## src/rtl/spi_flash_reader.sv

```systemverilog
`default_nettype none
// ============================================================================
// Module      : spi_flash_reader
// Description : SPI flash read sequencer. Optionally wakes the flash (0xAB),
//               then sends READ (0x03) and a 24-bit address. Received bytes
//               are streamed out on a valid/ready byte interface.
// Revision    : 1.0 - initial release
// ============================================================================
module spi_flash_reader #(
    parameter int CLKDIV      = 2,
    parameter int WAKE        = 1,
    parameter int WAKE_CYCLES = 144
) (
    input  logic        clk,
    input  logic        resetq,
    input  logic        start,
    input  logic [23:0] addr,
    input  logic [15:0] count,
    input  logic        abort,
    output logic [7:0]  out_data,
    output logic        out_valid,
    input  logic        out_ready,
    output logic        busy,
    output logic        done,
    output logic        spi_sck,
    output logic        spi_mosi,
    output logic        spi_cs_n,
    input  logic        spi_miso
);

    localparam int                 c_div_w    = $clog2(CLKDIV);
    localparam logic [c_div_w-1:0] c_div_last = c_div_w'(CLKDIV - 1);
    localparam logic [15:0]        c_gap_last = 16'(WAKE_CYCLES - 1);
    localparam logic [7:0]         c_cmd_wake = 8'hAB;
    localparam logic [7:0]         c_cmd_read = 8'h03;

    typedef enum logic [2:0] {
        S_IDLE     = 3'd0,
        S_WAKE_CMD = 3'd1,
        S_WAKE_GAP = 3'd2,
        S_CMD      = 3'd3,
        S_ADDR     = 3'd4,
        S_DATA     = 3'd5,
        S_HOLD     = 3'd6,
        S_FINISH   = 3'd7
    } state_t;

    state_t               r_state;
    logic [c_div_w-1:0]   r_div;    // clk count within the current SCK half-period
    logic [4:0]           r_bits;   // bits completed in the current frame
    logic [15:0]          r_gap;    // clks spent with CS high after the wake command
    logic [31:0]          r_shift;  // outgoing bits, MSB is on the wire
    logic [6:0]           r_rx;     // first seven bits of the incoming byte
    logic [23:0]          r_addr;
    logic [15:0]          r_left;   // bytes not yet accepted by the consumer

    logic w_phase_end;

    assign w_phase_end = (r_div == c_div_last);
    assign spi_mosi    = r_shift[31];

    // Sequencer: state, SPI pin timing, byte capture and handshake outputs
    always_ff @(posedge clk) begin
        if (!resetq) begin
            r_state   <= S_IDLE;
            r_div     <= '0;
            r_bits    <= '0;
            r_gap     <= '0;
            r_shift   <= '0;
            r_rx      <= '0;
            r_addr    <= '0;
            r_left    <= '0;
            out_data  <= '0;
            out_valid <= 1'b0;
            busy      <= 1'b0;
            done      <= 1'b0;
            spi_sck   <= 1'b0;
            spi_cs_n  <= 1'b1;
        end else if (abort && (r_state != S_IDLE)) begin
            // Drop everything, including a partially received byte
            r_state   <= S_IDLE;
            r_shift   <= '0;
            out_valid <= 1'b0;
            busy      <= 1'b0;
            done      <= 1'b0;
            spi_sck   <= 1'b0;
            spi_cs_n  <= 1'b1;
        end else begin
            done <= 1'b0;
            case (r_state)
                S_IDLE: begin
                    if (start) begin
                        r_addr  <= addr;
                        r_left  <= count;
                        busy    <= 1'b1;
                        r_div   <= '0;
                        r_bits  <= '0;
                        spi_sck <= 1'b0;
                        if (count == 16'd0) begin
                            // Nothing to read: CS never falls
                            r_state <= S_FINISH;
                        end else begin
                            spi_cs_n <= 1'b0;
                            if (WAKE != 0) begin
                                r_shift <= {c_cmd_wake, 24'h000000};
                                r_state <= S_WAKE_CMD;
                            end else begin
                                r_shift <= {c_cmd_read, addr};
                                r_state <= S_CMD;
                            end
                        end
                    end
                end

                S_WAKE_GAP: begin
                    if (r_gap == c_gap_last) begin
                        spi_cs_n <= 1'b0;
                        r_shift  <= {c_cmd_read, r_addr};
                        r_div    <= '0;
                        r_bits   <= '0;
                        r_state  <= S_CMD;
                    end else begin
                        r_gap <= r_gap + 16'd1;
                    end
                end

                S_WAKE_CMD, S_CMD, S_ADDR, S_DATA: begin
                    if (!w_phase_end) begin
                        r_div <= r_div + 1'b1;
                    end else begin
                        r_div   <= '0;
                        spi_sck <= ~spi_sck;
                        if (spi_sck) begin
                            // End of the high phase: sample MISO, present next MOSI bit
                            r_rx    <= {r_rx[5:0], spi_miso};
                            r_shift <= {r_shift[30:0], 1'b0};
                            r_bits  <= r_bits + 5'd1;
                            case (r_state)
                                S_WAKE_CMD: begin
                                    if (r_bits == 5'd7) begin
                                        spi_cs_n <= 1'b1;
                                        r_gap    <= '0;
                                        r_state  <= S_WAKE_GAP;
                                    end
                                end
                                S_CMD: begin
                                    if (r_bits == 5'd7) begin
                                        r_state <= S_ADDR;
                                    end
                                end
                                S_ADDR: begin
                                    if (r_bits == 5'd31) begin
                                        r_bits  <= '0;
                                        r_state <= S_DATA;
                                    end
                                end
                                S_DATA: begin
                                    if (r_bits == 5'd7) begin
                                        out_data  <= {r_rx, spi_miso};
                                        out_valid <= 1'b1;
                                        r_state   <= S_HOLD;
                                    end
                                end
                                default: ;
                            endcase
                        end
                    end
                end

                S_HOLD: begin
                    // SCK parked low, CS held low until the consumer takes the byte
                    if (out_ready) begin
                        out_valid <= 1'b0;
                        r_left    <= r_left - 16'd1;
                        if (r_left == 16'd1) begin
                            spi_cs_n <= 1'b1;
                            r_state  <= S_FINISH;
                        end else begin
                            r_div   <= '0;
                            r_bits  <= '0;
                            r_state <= S_DATA;
                        end
                    end
                end

                S_FINISH: begin
                    spi_cs_n <= 1'b1;
                    done     <= 1'b1;
                    busy     <= 1'b0;
                    r_state  <= S_IDLE;
                end

                default: r_state <= S_IDLE;
            endcase
        end
    end

endmodule
`default_nettype wire

```

## config.mk

```make
export PLATFORM = asap7
export DESIGN_NAME = spi_flash_reader
export DESIGN_NICKNAME = d
export VERILOG_FILES = /design/src/rtl/spi_flash_reader.sv
export SDC_FILE = /design/constraint.sdc
export NUM_CORES = 1
export LEC_CHECK = 0
export ABC_AREA = 1
export BUFFER_PORTS_ARGS = -buffer_cell BUFx2_ASAP7_75t_R
export CAP_MARGIN = 20
export CORE_ASPECT_RATIO = 0.75
export CORE_MARGIN = 1
export CORE_UTILIZATION = 35
export CORNER = TC
export CTS_BUF_LIST = BUFx8_ASAP7_75t_R BUFx16f_ASAP7_75t_R
export CTS_CLUSTER_DIAMETER = 8
export CTS_CLUSTER_SIZE = 24
export DETAILED_ROUTE_END_ITERATION = 8
export MAX_ROUTING_LAYER = M5
export PLACE_DENSITY_LB_ADDON = 0.05
export SLEW_MARGIN = 10
export SYNTH_ARGS = -nofsm -noshare
export SYNTH_HDL_FRONTEND = slang
export SYNTH_SLANG_ARGS = --single-unit
```

## constraint.sdc

```tcl
# times in ps, capacitances in fF
create_clock -name clk -period 312 [get_ports clk]
set_clock_uncertainty 10 [all_clocks]
set_input_delay 31.2 -clock clk [delete_from_list [all_inputs] [get_ports clk]]
set_output_delay 31.2 -clock clk [all_outputs]
set_load 1 [all_outputs]
```

==> metrics.txt <==
# TYPE chip_impl_metric gauge
chip_impl_metric{name="chipHeight",unit="um"} 17.1
chip_impl_metric{name="worst_hold_path.num_cells",unit=""} 4
chip_impl_metric{name="grt.total_usage",unit="%"} 9.84
chip_impl_metric{name="pwr-share-clk",unit="%"} 30.0
chip_impl_metric{name="finalMaxSlewViolations",unit=""} 0
chip_impl_metric{name="cts_num_sinks",unit=""} 117
chip_impl_metric{name="detail_route.iter0.violations",unit=""} 90
chip_impl_metric{name="pwr_density_cell",unit="mW/mm2"} 18300
chip_impl_info{name="hp-class",value="in -> reg"} 1
chip_impl_metric{name="std_cell_rows",unit=""} 55
chip_impl_metric{name="ant_nets",unit=""} 0
chip_impl_metric{name="post-route-drc-count",unit=""} 0
chip_impl_metric{name="design.die.area",unit="um2"} 377
chip_impl_metric{name="htree_num_levels",unit=""} 4
chip_impl_info{name="r2r_start",value="r_state[1]$_SDFFE_PP0P_"} 1
chip_impl_info{name="grt_setup_unrepaired",value="yes"} 1
chip_impl_info{name="dominant_combinational_cell_family_by_area_after_synthesis",value="compound AO/OA/AOI/OAI gates"} 1
chip_impl_metric{name="post-route-min-period",unit="ps"} 304
chip_impl_metric{name="dp_hpwl",unit="mm"} 1.61
chip_impl_metric{name="wire_length_of_the_first_global_routing_pass",unit="mm"} 3.60
chip_impl_metric{name="drt_pass1_iterations",unit=""} 4
chip_impl_metric{name="worst-endpoint-arrival",unit="ps"} 362
chip_impl_metric{name="finalSetupViolations",unit=""} 0
chip_impl_metric{name="regArea",unit="um2"} 34.1
chip_impl_metric{name="maxCapViolations",unit=""} 0
chip_impl_info{name="worst_r2r_end",value="r_shift[19]$_SDFFE_PP0P_"} 1
chip_impl_metric{name="skew_pair_late_insertion_delay",unit="ps"} 79
chip_impl_metric{name="synthXorXnorAreaFrac",unit="%"} 1.21
chip_impl_metric{name="synth.ff_latch_count",unit=""} 117
chip_impl_metric{name="core_region_area",unit="um2"} 298
chip_impl_info{name="startpoint",value="r_state[1]$_SDFFE_PP0P_"} 1
chip_impl_metric{name="post-place-cells",unit=""} 1018
chip_impl_metric{name="synth_fa_ha_area_share",unit="%"} 0
chip_impl_metric{name="wire_per_inst",unit="um"} 1.98
chip_impl_metric{name="area_growth_syn_to_layout",unit="%"} 22.6
chip_impl_metric{name="boundaryPins",unit=""} 60
chip_impl_metric{name="die-width",unit="um"} 22.1
chip_impl_info{name="worstSetupEndpointType",value="flip-flop"} 1
chip_impl_metric{name="critical_path_required",unit="ps"} 370
chip_impl_metric{name="synth_area_per_cell",unit="um2"} 0.126
chip_impl_metric{name="synth.net_count",unit=""} 890
chip_impl_metric{name="swShare",unit="%"} 39.8
chip_impl_info{name="setup.worst_path.start_class",value="flip-flop"} 1
chip_impl_metric{name="clock_tree_buf_depth",unit=""} 2
chip_impl_metric{name="p_total",unit="mW"} 2.38
chip_impl_metric{name="setup_slack_of_the_most_critical_reg_to_reg_path",unit="ps"} 8
chip_impl_metric{name="routed_wl",unit="mm"} 2.24
chip_impl_metric{name="synth.distinct_cells",unit=""} 35
chip_impl_metric{name="layout.nets",unit=""} 1056
chip_impl_metric{name="final-instance-count-excl-fill",unit=""} 1133
chip_impl_metric{name="timing.fmax",unit="MHz"} 3290
chip_impl_metric{name="ys.warnings.count",unit=""} 1
chip_impl_metric{name="worst-slew-pin-transition",unit="ps"} 112
chip_impl_metric{name="vias_in_the_first_global_route",unit=""} 7304
chip_impl_metric{name="port_buffers",unit=""} 59
chip_impl_metric{name="p_int",unit="mW"} 1.43
chip_impl_info{name="layout_commonest_cell",value="BUFx2_ASAP7_75t_R"} 1
chip_impl_metric{name="yosys.area_share.simple",unit="%"} 28.0
chip_impl_info{name="worstSetupEndpoint",value="r_shift[19]$_SDFFE_PP0P_"} 1
chip_impl_metric{name="maximum_number_of_pins_on_one_net_before_global_route_repair",unit=""} 51
chip_impl_metric{name="max_slew_margin",unit="%"} 64.9
chip_impl_metric{name="routed-via-count",unit=""} 7613
chip_impl_metric{name="rr_worst_depth",unit=""} 8
chip_impl_metric{name="finalWeightedCongestion",unit=""} 0.604
chip_impl_info{name="run_status",value="finished, final reports clean"} 1
chip_impl_info{name="clock_tree.root_cell",value="BUFx8_ASAP7_75t_R"} 1
chip_impl_metric{name="total_congestion_overflow_after_global_routing",unit=""} 0
chip_impl_metric{name="final_core_util",unit="%"} 43.7
chip_impl_metric{name="min_period_over_period",unit="%"} 97.4
chip_impl_metric{name="tns",unit="ps"} 0
chip_impl_metric{name="max-vdd-ir-drop",unit="V"} 0.00623
chip_impl_metric{name="floorplan.initialDensity",unit="%"} 35.6
chip_impl_metric{name="p_leak",unit="nW"} 121
chip_impl_metric{name="synthesis.instances",unit=""} 844
chip_impl_metric{name="multiInputGateArea",unit="um2"} 63.0
chip_impl_metric{name="synth-compound-area-share",unit="%"} 29.7
chip_impl_info{name="criticalPathCategory",value="reg -> reg"} 1
chip_impl_metric{name="final.fill_count",unit=""} 1495
chip_impl_metric{name="largest_driver_fanout_on_the_critical_path",unit=""} 32
chip_impl_metric{name="switchingPower",unit="mW"} 0.946
chip_impl_metric{name="viasPerCell",unit=""} 6.72
chip_impl_metric{name="sequentialPowerShare",unit="%"} 25.5
chip_impl_metric{name="n_antenna_cell",unit=""} 0
chip_impl_metric{name="clk_pin_slew",unit="ps"} 12
chip_impl_info{name="commonest_cells_after_routing_fill_and_taps_aside",value="BUFx2_ASAP7_75t_R (127), DFFHQNx1_ASAP7_75t_R (115), NAND2x1_ASAP7_75t_R (104), INVx1_ASAP7_75t_R (102), AOI21x1_ASAP7_75t_R (88)"} 1
chip_impl_metric{name="share_comb_of_total_power",unit="%"} 44.6
chip_impl_metric{name="synth-seq-area-share",unit="%"} 32.2
chip_impl_metric{name="area_of_the_mapped_netlist",unit="um2"} 106
chip_impl_metric{name="final.hold.worst_slack",unit="ps"} 3.51
chip_impl_metric{name="hold_viol",unit=""} 0
chip_impl_metric{name="layout-drive-gt1-share",unit="%"} 33.7
chip_impl_metric{name="cts_buf_count",unit=""} 17
chip_impl_info{name="cts_tree",value="done"} 1
[synth_stat cells]
cell / count / area, um2
AND4x1_ASAP7_75t_R: 1 / 0.102
XOR2x2_ASAP7_75t_R: 6 / 0.962
OR4x1_ASAP7_75t_R: 4 / 0.408
BUFx3_ASAP7_75t_R: 11 / 0.962
AND3x1_ASAP7_75t_R: 18 / 1.57
AND3x2_ASAP7_75t_R: 1 / 0.102
AND3x4_ASAP7_75t_R: 1 / 0.204
NOR3x1_ASAP7_75t_R: 8 / 1.28
NOR2x2_ASAP7_75t_R: 6 / 0.875
INVx6_ASAP7_75t_R: 1 / 0.117
INVx2_ASAP7_75t_R: 2 / 0.117
BUFx5_ASAP7_75t_R: 2 / 0.233
BUFx12f_ASAP7_75t_R: 1 / 0.262
BUFx4f_ASAP7_75t_R: 2 / 0.233
XNOR2x2_ASAP7_75t_R: 2 / 0.321
AOI21x1_ASAP7_75t_R: 88 / 10.3
OR3x1_ASAP7_75t_R: 3 / 0.262
BUFx2_ASAP7_75t_R: 27 / 1.97
AOI22x1_ASAP7_75t_R: 1 / 0.146
OA211x2_ASAP7_75t_R: 24 / 2.80
DFFHQNx1_ASAP7_75t_R: 117 / 34.1
NOR2x1_ASAP7_75t_R: 68 / 5.95
AND2x2_ASAP7_75t_R: 17 / 1.49
NAND2x2_ASAP7_75t_R: 5 / 0.729
INVx4_ASAP7_75t_R: 2 / 0.175
NAND3x1_ASAP7_75t_R: 45 / 7.22
OAI22x1_ASAP7_75t_R: 23 / 3.35
AO21x1_ASAP7_75t_R: 32 / 2.80
OAI21x1_ASAP7_75t_R: 70 / 8.16
BUFx6f_ASAP7_75t_R: 4 / 0.583
INVx1_ASAP7_75t_R: 105 / 4.59
OA21x2_ASAP7_75t_R: 39 / 3.98
NAND3x2_ASAP7_75t_R: 1 / 0.292
NAND2x1_ASAP7_75t_R: 105 / 9.19
INVx3_ASAP7_75t_R: 2 / 0.146
[routing by layer]
layer  wire length (um)  track usage [%]
M2                 1070             19.0
M3                 1020             13.9
M4                  110             2.39
M5                   48             1.59
M6                    0                -
M7                    0                -
[worst max-delay path, stage by stage (launching register included)]
cell and delay (ps):
DFFHQNx1_ASAP7_75t_R 64, BUFx3_ASAP7_75t_R 29, NAND2x2_ASAP7_75t_R 17, NOR2x1_ASAP7_75t_R 22, NAND2x1_ASAP7_75t_R 25, OAI21x1_ASAP7_75t_R 24
BUFx10_ASAP7_75t_R 41, OAI21x1_ASAP7_75t_R 28, AOI21x1_ASAP7_75t_R 14
[flip-flops by register name (all words and copies together), names as in the netlist]
signal,cells
r_gap,16
spi_sck,1
out_valid,1
busy,1
spi_cs_n,1
r_shift,32
r_rx,7
done,1
r_state,3
r_bits,5
r_left,16
out_data,8
r_addr,24
r_div,1
[how the worst min path moves through the flow]
| stage | to | from | slack (ps) |
|---|---|---|---|
| after CTS | r_left[15]$_SDFFE_PN0P_ | count[15] | 0.6 |
| after floorplan | r_left[4]$_SDFFE_PN0P_ | count[4] | 29 |
| final | r_gap[0]$_SDFFE_PN0P_ | resetq | 4 |
| after detailed placement | out_data[0]$_SDFFE_PN0P_ | spi_miso | 51 |
| after global routing | r_left[5]$_SDFFE_PN0P_ | count[5] | 1 |
| after global placement | out_data[0]$_SDFFE_PN0P_ | spi_miso | 51 |
[metrics by stage]
step	instance area (um2)	setup slack, ps
4_1_cts	128	-1.40
3_5_place_dp	115	0.553
6_report	130	8.23
2_1_floorplan	106	-1.54
3_3_place_gp	115	2.02
5_1_grt	130	-1.97
[logic make-up after synthesis]
logic type,after synthesis
buf+inv,159
xor+xnor,8
compound gates,277
flops,117
simple gates,283
[timing repair]
action                                  4_1_cts  5_1_grt
pin swaps                                     0        5
resized for setup                             0       18
endpoints found under the hold margin        42        0
hold buffers                                 68        0
endpoints found under the setup margin        2       88
cloned                                        0        1
setup buffers                                 0       14
[final cells by class]
| class | instances | share of cell area, % |
|---|---|---|
| Timing Repair Buffer | 194 | 12.9 |
| Tap cell | 110 | 2.47 |
| Clock inverter | 9 | 0.505 |
| Sequential cell | 117 | 26.3 |
| Multi-Input combinational cell | 568 | 48.5 |
| Clock buffer | 23 | 5.34 |
| Inverter | 112 | 4.02 |
[power by group through the flow]
| stage | registers (mW) | logic, mW | clock network (mW) |
|---|---|---|---|
| 2_1_floorplan | 0.610 | 0.820 | 0 |
| 3_3_place_gp | 0.617 | 0.978 | 0 |
| 3_5_place_dp | 0.617 | 0.986 | 0 |
| 4_1_cts | 0.605 | 1.00 | 0.720 |
| 5_1_grt | 0.609 | 1.11 | 0.737 |
| 6_report | 0.605 | 1.06 | 0.712 |
No activity file was read; power rests on OpenSTA's default activity.
